$ cat config.mk
export PLATFORM = asap7
export DESIGN_NAME = seq_detect_prog
export DESIGN_NICKNAME = d
export VERILOG_FILES = /design/src/rtl/seq_detect_prog.sv
export SDC_FILE = /design/constraint.sdc
export NUM_CORES = 1
export LEC_CHECK = 0
export BUFFER_PORTS_ARGS = -buffer_cell BUFx2_ASAP7_75t_R
export CAP_MARGIN = 15
export CELL_PAD_IN_SITES_DETAIL_PLACEMENT = 1
export CELL_PAD_IN_SITES_GLOBAL_PLACEMENT = 2
export CORE_ASPECT_RATIO = 0.9
export CORE_MARGIN = 2
export CORE_UTILIZATION = 29
export CORNER = BC
export DETAILED_ROUTE_END_ITERATION = 8
export PLACE_DENSITY_LB_ADDON = 0.1
export SETUP_SLACK_MARGIN = 50.0
export SYNTH_ARGS = -nofsm -noshare
export SYNTH_HDL_FRONTEND = slang
export SYNTH_SLANG_ARGS = --single-unit
$ cat constraint.sdc
# times in ps, capacitances in fF
create_clock -name clk -period 160 [get_ports clk]
set_clock_uncertainty 15 [all_clocks]
set_input_delay 24 -clock clk [delete_from_list [all_inputs] [get_ports clk]]
set_output_delay 24 -clock clk [all_outputs]
set_load 0.5 [all_outputs]
$ cat src/rtl/seq_detect_prog.sv
// ---------------------------------------------------------------------------
// seq_detect_prog
//   Programmable serial bit-sequence detector.
//   - Shifts the serial input into a PAT_W-bit history on each enabled edge.
//   - Compares the history against a loadable pattern under a per-bit care
//     mask.
//   - Pulses done for one cycle on each match.
//   - Supports overlapping and non-overlapping detection.
//
// Optional feature
//   Define SEQ_DET_CNT_EN to build a saturating match counter. Without the
//   macro, match_cnt is tied to zero.
//
// Ports
//   clk        in   1      clock, rising edge
//   rst        in   1      synchronous active-high reset (highest priority)
//   en         in   1      sample enable for d
//   d          in   1      serial data input
//   overlap    in   1      1 = overlapping, 0 = non-overlapping detection
//   cfg_load   in   1      load cfg_pat/cfg_care; that edge's d is discarded
//   cfg_pat    in   PAT_W  new pattern, MSB = first bit received
//   cfg_care   in   PAT_W  per-bit compare enable (0 = don't-care)
//   done       out  1      registered one-cycle match pulse
//   match_cnt  out  CNT_W  saturating match count (zero without the macro)
// ---------------------------------------------------------------------------
module seq_detect_prog #(
    parameter int               PAT_W   = 4,
    parameter logic [PAT_W-1:0] DEF_PAT = 4'b1011,
    parameter int               CNT_W   = 8
) (
    input  logic             clk,
    input  logic             rst,
    input  logic             en,
    input  logic             d,
    input  logic             overlap,
    input  logic             cfg_load,
    input  logic [PAT_W-1:0] cfg_pat,
    input  logic [PAT_W-1:0] cfg_care,
    output logic             done,
    output logic [CNT_W-1:0] match_cnt
);

    localparam int              FW   = $clog2(PAT_W + 1);
    localparam logic [FW-1:0]   FULL = FW'(PAT_W);
    localparam logic [FW-1:0]   ONE  = FW'(1);

    // FILLING: fewer than PAT_W valid history bits; ARMED: history is full.
    typedef enum logic {
        FILLING = 1'b0,
        ARMED   = 1'b1
    } state_t;

    state_t           state_r;
    logic [PAT_W-1:0] pat_r;
    logic [PAT_W-1:0] care_r;
    logic [PAT_W-1:0] hist_r;
    logic [FW-1:0]    fill_r;

    logic [PAT_W-1:0] hist_next_s;
    logic [FW-1:0]    fill_next_s;
    logic             match_s;

    // Next history/fill values and the match test on the post-shift history.
    always_comb begin
        hist_next_s = {hist_r[PAT_W-2:0], d};
        fill_next_s = FULL;
        match_s     = 1'b0;
        case (state_r)
            ARMED:   fill_next_s = FULL;
            FILLING: fill_next_s = fill_r + ONE;
            default: fill_next_s = FULL;
        endcase
        if (fill_next_s == FULL) begin
            match_s = (((hist_next_s ^ pat_r) & care_r) == {PAT_W{1'b0}});
        end else begin
            match_s = 1'b0;
        end
    end

    // Detector FSM: config load, history shift, fill tracking, done pulse.
    always_ff @(posedge clk) begin
        if (rst) begin
            state_r <= FILLING;
            pat_r   <= DEF_PAT;
            care_r  <= {PAT_W{1'b1}};
            hist_r  <= {PAT_W{1'b0}};
            fill_r  <= {FW{1'b0}};
            done    <= 1'b0;
        end else if (cfg_load) begin
            // Loading a new pattern invalidates the collected history;
            // the d sample on this edge is dropped.
            state_r <= FILLING;
            pat_r   <= cfg_pat;
            care_r  <= cfg_care;
            fill_r  <= {FW{1'b0}};
            done    <= 1'b0;
        end else if (en) begin
            hist_r <= hist_next_s;
            done   <= match_s;
            if (match_s && !overlap) begin
                // Non-overlapping: the next match needs PAT_W fresh bits.
                state_r <= FILLING;
                fill_r  <= {FW{1'b0}};
            end else begin
                state_r <= (fill_next_s == FULL) ? ARMED : FILLING;
                fill_r  <= fill_next_s;
            end
        end else begin
            done <= 1'b0;
        end
    end

`ifdef SEQ_DET_CNT_EN
    localparam logic [CNT_W-1:0] CNT_MAX = {CNT_W{1'b1}};
    localparam logic [CNT_W-1:0] CNT_ONE = CNT_W'(1);

    // Saturating match counter; counts the same edges that set done.
    always_ff @(posedge clk) begin
        if (rst) begin
            match_cnt <= {CNT_W{1'b0}};
        end else if (!cfg_load && en && match_s && (match_cnt != CNT_MAX)) begin
            match_cnt <= match_cnt + CNT_ONE;
        end else begin
            match_cnt <= match_cnt;
        end
    end
`else
    assign match_cnt = {CNT_W{1'b0}};
`endif

endmodule

==> results of run 1 <==
==> per-stage QoR <==
step                      total power, mW  TNS (ps)  hold slack (ps)  area [sq um]  worst slack, ps
final                               0.291         0            0.573          14.8            0.961
after global routing                0.299     -3.20             1.80          14.8            -3.20
after CTS                           0.291         0            0.724          14.7            0.263
after detailed placement            0.220     -4.33             31.2          14.1            -4.33
after global placement              0.220     -3.00             30.7          14.1            -3.00
after floorplan                     0.208     -4.89             19.7          12.0            -4.89
==> cell usage after synthesis <==
master / count / area [sq um]
OA21x2_ASAP7_75t_R: 2 / 0.204
AO32x1_ASAP7_75t_R: 1 / 0.117
AND3x1_ASAP7_75t_R: 1 / 0.0875
NOR3x1_ASAP7_75t_R: 1 / 0.160
OA211x2_ASAP7_75t_R: 5 / 0.583
XNOR2x1_ASAP7_75t_R: 1 / 0.175
TIELOx1_ASAP7_75t_R: 1 / 0.0437
NAND2x1_ASAP7_75t_R: 12 / 1.05
AO222x2_ASAP7_75t_R: 1 / 0.175
NOR2x1_ASAP7_75t_R: 3 / 0.262
XNOR2x2_ASAP7_75t_R: 1 / 0.160
XOR2x2_ASAP7_75t_R: 1 / 0.160
OR2x2_ASAP7_75t_R: 8 / 0.700
XOR2x1_ASAP7_75t_R: 1 / 0.175
OR4x1_ASAP7_75t_R: 3 / 0.306
BUFx2_ASAP7_75t_R: 10 / 0.729
AND4x1_ASAP7_75t_R: 1 / 0.102
DFFHQNx1_ASAP7_75t_R: 16 / 4.67
INVx1_ASAP7_75t_R: 13 / 0.569
AO21x1_ASAP7_75t_R: 10 / 0.875
AND2x2_ASAP7_75t_R: 1 / 0.0875
OAI21x1_ASAP7_75t_R: 1 / 0.117
==> worst max path at each step <==
stage / start / end / slack, ps / depth (start not counted)
3_5_place_dp: pat_r[2] / state_r / -4 / 4
2_1_floorplan: hist_r[1] / state_r / -5 / 4
6_report: pat_r[2] / state_r / 1 / 4
5_1_grt: pat_r[2] / state_r / -3 / 4
3_3_place_gp: pat_r[2] / state_r / -3 / 4
4_1_cts: hist_r[1] / state_r / 0.3 / 4
==> registers in the layout (all words and copies together) (netlist names) <==
name     flops
hist_r       3
pat_r        4
done         1
care_r       4
fill_r       3
state_r      1
==> cell type report <==
class                           count  area [sq um]
Tie cell                            8         0.350
Tap cell                           42          1.22
Multi-Input combinational cell     54          5.55
Clock buffer                        3         0.219
Fill cell                         248          22.2
Timing Repair Buffer               27          2.20
Inverter                           13         0.612
Sequential cell                    16          4.67
==> per-layer routing <==
metal / global-route usage, % / vias up / share of wire [%]
M5: 1.09 / 0 / 4.5
M6: 0 / 0 / 0
M3: 4.45 / 33 / 42
M2: 5.54 / 403 / 41
M7: 0 / - / 0
M1: - / 340 / -
M4: 1.95 / 12 / 11
==> repair_timing <==
item                                    4_1_cts  5_1_grt
endpoints found under the setup margin        7        8
pin swaps                                     4        3
resized for setup                             3        1
setup buffers                                 2        1
hold buffers                                  2        0
hold endpoints to repair                      2        0
==> kinds of logic after synthesis <==
family	after synthesis	share of synthesized area [%]
AO/OA/AOI/OAI	20	18.0
other	1	0.380
flip-flops	16	40.6
XOR/XNOR	4	5.83
buffers and inverters	23	11.3
AND/OR/NAND/NOR	30	24.0
==> power breakdown <==
group / switching [mW] / leakage [nW] / internal [mW] / total [mW]
clock network: 0.0458 / 0.130 / 0.0256 / 0.0714
registers: 0.00536 / 2.40 / 0.157 / 0.163
logic: 0.0241 / 6.83 / 0.0326 / 0.0567
total: 0.0753 / 9.37 / 0.215 / 0.291
==> worst max-delay path: cells and delay by family (launching register included) <==
kind,cells,cell delay (ps)
flops,1,44
xor+xnor,1,21
compound gates,2,54
simple gates,1,25
==> results.yml, run 1 <==
cts:
  worst_skew_pair.late_latency_ps: 31
  tritoncts.num_buffers: 3
  clkSlewWorstSetupHoldPaths_ps: 20
  cts_tree: "built"
  clock_path_buffers: 2
  cts.sinks: 16
  cts_root_buffer: "BUFx2_ASAP7_75t_R"
  cts.htree.levels: 1
global_routing:
  maximum_number_of_pins_on_one_net_before_global_route_repair: 15
  grt_overflow_total: 0
  grt_util_all_layers_pct: 2.63
  first_global_vias: 815
  grt_first_pass_wirelength_um: 361
critical_path:
  setup.worst_path.class: "register to register"
  required_ps: 176
  critPathCaptureType: "register"
  reg2reg_to: "state_r"
  rr_worst_depth: 4
  r2r-start: "pat_r[2]"
  crit_path_cell_trace: "XOR2x1 > AO222x2 > OR4x1 > AO32x1"
  worst_ep_arrival_time_ps: 175
  timing.critical_path.slowest_cell_delay_ps: 44
  cp_slowest_cell: "DFFHQNx1_ASAP7_75t_R"
  setup.reg_to_reg.worst_slack_ps: 1
  worstSetupStartpointType: "register"
  critical_path_peak_fanout: 2
routing:
  route.detailed.drc: 0
  m2Wirelength_um: 91
  dr.pass1.iters: 2
  count_of_antenna_violating_nets_left_after_detailed_routing: 0
  postRouteWirelength_um: 220
  wl_per_cell_um: 1.35
  drtIter0Drc: 7
  m3_length_um: 92
  vias_after_detailed_routing: 788
  m4_length_um: 25
  detail_route.vias_per_cell: 4.83
layout:
  antenna_cells_inserted: 0
  flow.area_growth_from_synthesis_pct: 28.9
  post_route_cells_drive_above_1_share_pct: 43.8
  final_cell_mix: "BUFx2_ASAP7_75t_R (18), DFFHQNx1_ASAP7_75t_R (16), NAND2x1_ASAP7_75t_R (11), BUFx3_ASAP7_75t_R (11)"
  layout.cells.most_common: "BUFx2_ASAP7_75t_R"
  final_net_count: 137
  finished_layout_cells: 163
  finalCoreUtilization_pct: 40.0
sta:
  rsz_0062_raised_after_global_routing: "yes"
  fmax_ghz: 6.29
  min_period_over_period_pct: 99.4
  hold_violations: 0
  max_slew_margin_pct: 88.5
  timing.final.max_slew_violations: 0
  timing_worst_slew_pin_value_ps: 36.8
  minimum_clock_period_ps: 159
  finalSetupViolCount: 0
flow_run:
  drv.max_cap_violation_count: 0
min_path:
  worstHoldPathType: "primary input to register"
  hold_depth: 2
  hold_end: "care_r[2]"
  min_from: "rst"
floorplan:
  die_span_in_y_um: 9.97
  std_cell_rows: 21
  die_area_sq_um: 106
  die_x_um: 10.6
  coreArea_sq_um: 37.0
  effective_utilization_at_floorplan_pct: 31.1
  boundaryPins: 23
place:
  place.port_buffers: 14
  post-place-cells: 155
  gp_congestion: 0.474
  hpwl_um: 186
logic_synthesis:
  syn_area_per_cell_sq_um: 0.122
  synth.yosys.warnings: 1
  postSynthRegisterBits: 16
  ys_seq_area_share_pct: 40.6
  ys_types: 22
  post_synth_instance_area_sq_um: 11.5
  postSynthCellCount: 94
run_status:
  run_status: "finished, final reports clean"
pwr:
  power.leakage_nw: 9.37
  power_density_cells_nw_per_um2: 19600
  peak_supply_drop_mv: 3.11
Note: power is estimated with default switching activity, not from simulation.
==> run 2: changes to the inputs <==
--- a/config.mk
+++ b/config.mk
@@ -5,16 +5,17 @@
 export SDC_FILE = /design/constraint.sdc
 export NUM_CORES = 1
 export LEC_CHECK = 0
+export ABC_AREA = 1
 export BUFFER_PORTS_ARGS = -buffer_cell BUFx2_ASAP7_75t_R
 export CAP_MARGIN = 15
 export CELL_PAD_IN_SITES_DETAIL_PLACEMENT = 1
 export CELL_PAD_IN_SITES_GLOBAL_PLACEMENT = 2
 export CORE_ASPECT_RATIO = 0.9
 export CORE_MARGIN = 2
-export CORE_UTILIZATION = 29
+export CORE_UTILIZATION = 30
 export CORNER = BC
 export DETAILED_ROUTE_END_ITERATION = 8
-export PLACE_DENSITY_LB_ADDON = 0.1
+export PLACE_DENSITY_LB_ADDON = 0.08
 export SETUP_SLACK_MARGIN = 50.0
 export SYNTH_ARGS = -nofsm -noshare
 export SYNTH_HDL_FRONTEND = slang
==> run 2 against run 1 <==
Compared with the run above: largest power group unchanged; area after synthesis rose by 7.1%; largest cell class unchanged; combinational power rose by 30%; via count rose by 8.2%; final area rose by 11%; sequential cell count did not move; core utilization rose by 3.5 points; synthesized cell count rose by 2.1%; total power rose by 10%; routed wire length rose by 7.7%; first-iteration DRC count did not move.
==> results.yml, run 2 <==
routing:
  wl_per_cell_um: 1.32
  route.detailed.drc: 0
  m4_length_um: 26
  count_of_antenna_violating_nets_left_after_detailed_routing: 0
  postRouteWirelength_um: 237
  m3_length_um: 99
  drtIter0Drc: 7
  vias_after_detailed_routing: 853
  dr.pass1.iters: 2
  m2Wirelength_um: 100
  detail_route.vias_per_cell: 4.77
sta:
  finalSetupViolCount: 0
  timing_worst_slew_pin_value_ps: 47.4
  timing.final.max_slew_violations: 0
  min_period_over_period_pct: 93.8
  fin_tns_setup_ps: 0
  max_slew_margin_pct: 85.2
  fmax_ghz: 6.66
  minimum_clock_period_ps: 150
  rsz_0062_raised_after_global_routing: "yes"
  hold_violations: 0
logic_synthesis:
  synth_largest_type_area_fraction_pct: 37.9
  synth_top_cell_by_area: "DFFHQNx1_ASAP7_75t_R"
  synth.yosys.warnings: 1
  syn_area_per_cell_sq_um: 0.128
  synthArstFlopShare_pct: 0
  post_synth_most_frequent_cells: "DFFHQNx1_ASAP7_75t_R (16), OAI21x1_ASAP7_75t_R (15), AOI21x1_ASAP7_75t_R (12)"
  postSynthRegisterBits: 16
  post_synth_instance_area_sq_um: 12.3
  synth-main-ff-cell: "DFFHQNx1_ASAP7_75t_R"
  postSynthCellCount: 96
  synthMostInstantiatedCell: "DFFHQNx1_ASAP7_75t_R"
  ys_types: 21
  synthTopCellsByArea: "DFFHQNx1_ASAP7_75t_R (38%), OAI21x1_ASAP7_75t_R (14%), AOI21x1_ASAP7_75t_R (11%)"
  ys_seq_area_share_pct: 37.9
critical_path:
  critical-path-top-delay-family: "flip-flops"
  critical_path_peak_fanout: 3
  crit_path_cell_trace: "BUFx3 > NAND2x1 > AOI21x1 > NOR2x1 > NAND3x2 > OAI21x1 > AOI21x1"
  required_ps: 169
  critPathCaptureType: "register"
  timing.critical_path.slowest_cell_delay_ps: 44
  setup.worst_path.class: "register to register"
  worst_ep_arrival_time_ps: 159
  cp_slowest_cell: "DFFHQNx1_ASAP7_75t_R"
  worstSetupStartpointType: "register"
  crit_buf_inv: 1
  critical-path-top-cell-by-count: "AOI21x1_ASAP7_75t_R"
layout:
  post_route_cells_drive_above_1_share_pct: 46.7
  final_net_count: 152
  regArea_sq_um: 4.68
  fin_area_sq_um: 16.5
  flow.area_growth_from_synthesis_pct: 34.1
  layout.cells.most_common: "BUFx2_ASAP7_75t_R"
  multiInputGateArea_sq_um: 6.04
  biggest_registers_after_layout: "care_r (4), pat_r (4)"
  final_cell_mix: "BUFx2_ASAP7_75t_R (38), OAI21x1_ASAP7_75t_R (15), DFFHQNx1_ASAP7_75t_R (15)"
  antenna_cells_inserted: 0
  fillCellCount: 271
  finalCoreUtilization_pct: 43.5
cts:
  cts_tree: "built"
  worst_skew_pair.late_latency_ps: 32
  cts.htree.levels: 1
  clkSlewWorstSetupHoldPaths_ps: 21
  tritoncts.num_buffers: 3
  cts_root_buffer: "BUFx2_ASAP7_75t_R"
  clock_path_buffers: 2
  cts.sinks: 16
floorplan:
  die_x_um: 10.8
  die_span_in_y_um: 10.1
  die_area_sq_um: 108
  effective_utilization_at_floorplan_pct: 32.5
  coreArea_sq_um: 38.0
  std_cell_rows: 21
  boundaryPins: 23
pwr:
  peak_supply_drop_mv: 4.66
  power.leakage_nw: 8.92
  power_density_cells_nw_per_um2: 19400
place:
  hpwl_um: 198
  gp_congestion: 0.495
  place.port_buffers: 14
  dpl-instance-area_sq_um: 14.4
global_routing:
  grt_overflow_total: 0
  first_global_vias: 886
  maximum_number_of_pins_on_one_net_before_global_route_repair: 15
  grt_util_all_layers_pct: 2.97
  grt_first_pass_wirelength_um: 406
flow_run:
  drv.max_cap_violation_count: 0
min_path:
  worstHoldPathType: "primary input to register"
run_status:
  run_status: "finished, final reports clean"
[run 2: worst paths after layout]
| check | start | endpoint | slack [ps] | cells past startpoint |
|---|---|---|---|---|
| setup / recovery | hist_r[0] | state_r | 10 | 7 |
| setup reg to reg | hist_r[0] | state_r | 10 | 7 |
| hold reg to reg | care_r[0] | care_r[0] | 21 | 1 |
| hold / removal | cfg_load | fill_r[1] | 2 | 3 |
[run 2: power breakdown]
group	switching, mW	internal [mW]
Combinational	0.0385	0.0352
Sequential	0.00725	0.159
Clock	0.0470	0.0334
Total	0.0927	0.227
[run 2: per-stage QoR]
| stage | setup slack [ps] | hold WS [ps] | std cells | power (mW) |
|---|---|---|---|---|
| 6_report | 9.92 | 1.60 | 179 | 0.320 |
| 5_1_grt | 4.61 | 0.600 | 179 | 0.333 |
| 3_5_place_dp | 3.85 | 21.0 | 151 | 0.231 |
| 2_1_floorplan | 10.2 | 11.7 | 103 | 0.223 |
| 3_3_place_gp | 4.26 | 20.5 | 151 | 0.230 |
| 4_1_cts | 9.37 | 0.0766 | 178 | 0.323 |
[run 2: cell families after synthesis]
kind of cell | Yosys count | synth area share (%)
other | 1 | 0.355
and+or+nand+nor | 18 | 16.6
AOI/OAI and AO/OA | 35 | 32.4
buffers and inverters | 26 | 12.8
DFF | 16 | 37.9
[run 2: layer usage]
metal / track usage (%) / vias to the layer above / part of all wire [%]
M1: - / 377 / -
M2: 5.88 / 434 / 42
M3: 5.30 / 28 / 42
M4: 2.57 / 14 / 11
M5: 0.931 / 0 / 4.2
M6: 0 / 0 / 0
M7: 0 / - / 0
[run 2: area by class of cell]
class | instances | share of cell area (%)
well taps | 42 | 7.41
multi-input cells | 53 | 36.5
inverters | 14 | 4.24
repair buffers | 42 | 19.6
tie cells | 8 | 2.12
flip-flops and latches | 16 | 28.3
clock buffers | 4 | 1.77
[run 2: what timing repair did]
action,CTS,global route
endpoints found under the hold margin,13,1
gates resized for setup,2,0
hold buffers,20,1
pin swaps,7,8
setup endpoints to repair,6,7
setup buffers,3,0
[run 2: worst reg2reg max path, stage by stage, from the launching register on]
cell	delay, ps
DFFHQNx1_ASAP7_75t_R	44
BUFx3_ASAP7_75t_R	16
NAND2x1_ASAP7_75t_R	7
AOI21x1_ASAP7_75t_R	9
NOR2x1_ASAP7_75t_R	16
NAND3x2_ASAP7_75t_R	16
OAI21x1_ASAP7_75t_R	10
AOI21x1_ASAP7_75t_R	8
==> run 3: changes to the inputs <==
--- a/config.mk
+++ b/config.mk
@@ -16,7 +16,7 @@
 export CORNER = BC
 export DETAILED_ROUTE_END_ITERATION = 8
 export PLACE_DENSITY_LB_ADDON = 0.08
-export SETUP_SLACK_MARGIN = 50.0
+export SETUP_SLACK_MARGIN = 10.0
 export SYNTH_ARGS = -nofsm -noshare
 export SYNTH_HDL_FRONTEND = slang
 export SYNTH_SLANG_ARGS = --single-unit
==> run 3 against run 2 <==
Compared with the run above: combinational power is 3.3% higher; final area is 1.6% higher; register-to-register slack worse by 3 ps.
==> results.yml, run 3 (same netlist as run 2, synthesis figures left out) <==
run_status:
  run_status: "finished, final reports clean"
routing:
  wl_per_cell_um: 1.38
  vias_after_detailed_routing: 876
  route.detailed.drc: 0
  postRouteWirelength_um: 252
  detail_route.vias_per_cell: 4.81
  drtIter0Drc: 14
  dr.pass1.iters: 2
  count_of_antenna_violating_nets_left_after_detailed_routing: 0
floorplan:
  coreArea_sq_um: 38.0
  std_cell_rows: 21
  die_x_um: 10.8
  die_span_in_y_um: 10.1
  boundaryPins: 23
  die_area_sq_um: 108
  effective_utilization_at_floorplan_pct: 32.5
critical_path:
  critPathCaptureType: "register"
  required_ps: 170
  worst_ep_arrival_time_ps: 163
  critical_path_peak_fanout: 3
  setup.worst_path.class: "register to register"
  worstSetupStartpointType: "register"
sta:
  timing_worst_slew_pin_value_ps: 46.4
  minimum_clock_period_ps: 153
  fmax_ghz: 6.54
  hold_violations: 0
  min_period_over_period_pct: 95.6
  finalSetupViolCount: 0
  timing.final.max_slew_violations: 0
  fin_tns_setup_ps: 0
  rsz_0062_raised_after_global_routing: "yes"
  max_slew_margin_pct: 85.5
  whs_ps: 2.65
global_routing:
  grt_util_all_layers_pct: 3.10
  maximum_number_of_pins_on_one_net_before_global_route_repair: 15
  grt_first_pass_wirelength_um: 422
  first_global_vias: 886
  grt_overflow_total: 0
pwr:
  peak_supply_drop_mv: 4.43
  power.leakage_nw: 9.22
  power_density_cells_nw_per_um2: 19300
layout:
  fillCellCount: 285
  final_net_count: 155
  flow.area_growth_from_synthesis_pct: 36.2
  antenna_cells_inserted: 0
  biggest_registers_after_layout: "care_r (4), pat_r (4)"
  final_cell_mix: "BUFx2_ASAP7_75t_R (40), OAI21x1_ASAP7_75t_R (15), DFFHQNx1_ASAP7_75t_R (15)"
  layout.cells.most_common: "BUFx2_ASAP7_75t_R"
  post_route_cells_drive_above_1_share_pct: 47.1
cts:
  worst_skew_pair.late_latency_ps: 33
  cts.sinks: 16
  clock_path_buffers: 2
  cts_root_buffer: "BUFx2_ASAP7_75t_R"
  cts_tree: "built"
  tritoncts.num_buffers: 3
  cts.htree.levels: 1
  clkSlewWorstSetupHoldPaths_ps: 22
flow_run:
  drv.max_cap_violation_count: 0
place:
  hpwl_um: 202
  gp_congestion: 0.501
  place.port_buffers: 14
min_path:
  worstHoldPathType: "primary input to register"
## run 3: final cells by class
cell class                      count  area (sq um)  area share [%]
Sequential cell                    16          4.68            27.9
Tie cell                            8         0.350            2.09
Timing Repair Buffer               45          3.47            20.7
Clock buffer                        4         0.292            1.74
Tap cell                           42          1.22            7.30
Multi-Input combinational cell     53          6.09            36.3
Inverter                           14         0.671            4.00
## run 3: routing by layer
layer / share of wire [%] / routed length, um / GRT usage (%) / vias to the layer above
M1: - / - / - / 383
M2: 44 / 112 / 6.62 / 448
M3: 39 / 99 / 5.13 / 34
M4: 12 / 31 / 2.88 / 11
M5: 3.2 / 8 / 0.776 / 0
M6: 0 / 0 / 0 / 0
M7: 0 / 0 / 0 / -
## run 3: where the power goes
group | internal [mW] | total [mW] | switching [mW] | leakage [nW]
Sequential | 0.159 | 0.166 | 0.00711 | 2.47
Clock | 0.0334 | 0.0819 | 0.0485 | 0.174
Combinational | 0.0365 | 0.0761 | 0.0396 | 6.57
## run 3: path summary, 6_finish.rpt
kind	startpoint	to	slack [ps]	depth (start not counted)
max reg2reg	hist_r[0]	fill_r[2]	7	7
min reg2reg	care_r[3]	care_r[3]	21	1
max	hist_r[0]	fill_r[2]	7	7
min	cfg_load	fill_r[1]	3	3
## run 3: worst max-delay path, cell delays in order (launching register included)
cell and delay, ps:
DFFHQNx1_ASAP7_75t_R 44, BUFx3_ASAP7_75t_R 17, NAND2x2_ASAP7_75t_R 6, AOI21x1_ASAP7_75t_R 10, NOR2x1_ASAP7_75t_R 16, NAND3x2_ASAP7_75t_R 18, OAI21x1_ASAP7_75t_R 10, AOI21x1_ASAP7_75t_R 9
## run 3: what timing repair did
| action | CTS | global route |
|---|---|---|
| setup buffers | 3 | 2 |
| pin swaps | 1 | 7 |
| hold endpoints to repair | 12 | 0 |
| gates resized for setup | 0 | 1 |
| endpoints found under the setup margin | 2 | 2 |
| hold buffers | 22 | 0 |
## run 3: stage by stage
step	instance area [sq um]	setup WS (ps)	util [%]	total power, mW	std cells
floorplan	12.6	10.1	-	0.222	103
global placement	14.3	3.93	37.7	0.230	151
detailed placement	14.3	2.61	37.7	0.231	151
CTS	16.5	8.37	43.4	0.325	180
global route	16.8	1.47	44.2	0.335	182
finish	16.8	7.02	44.2	0.324	182
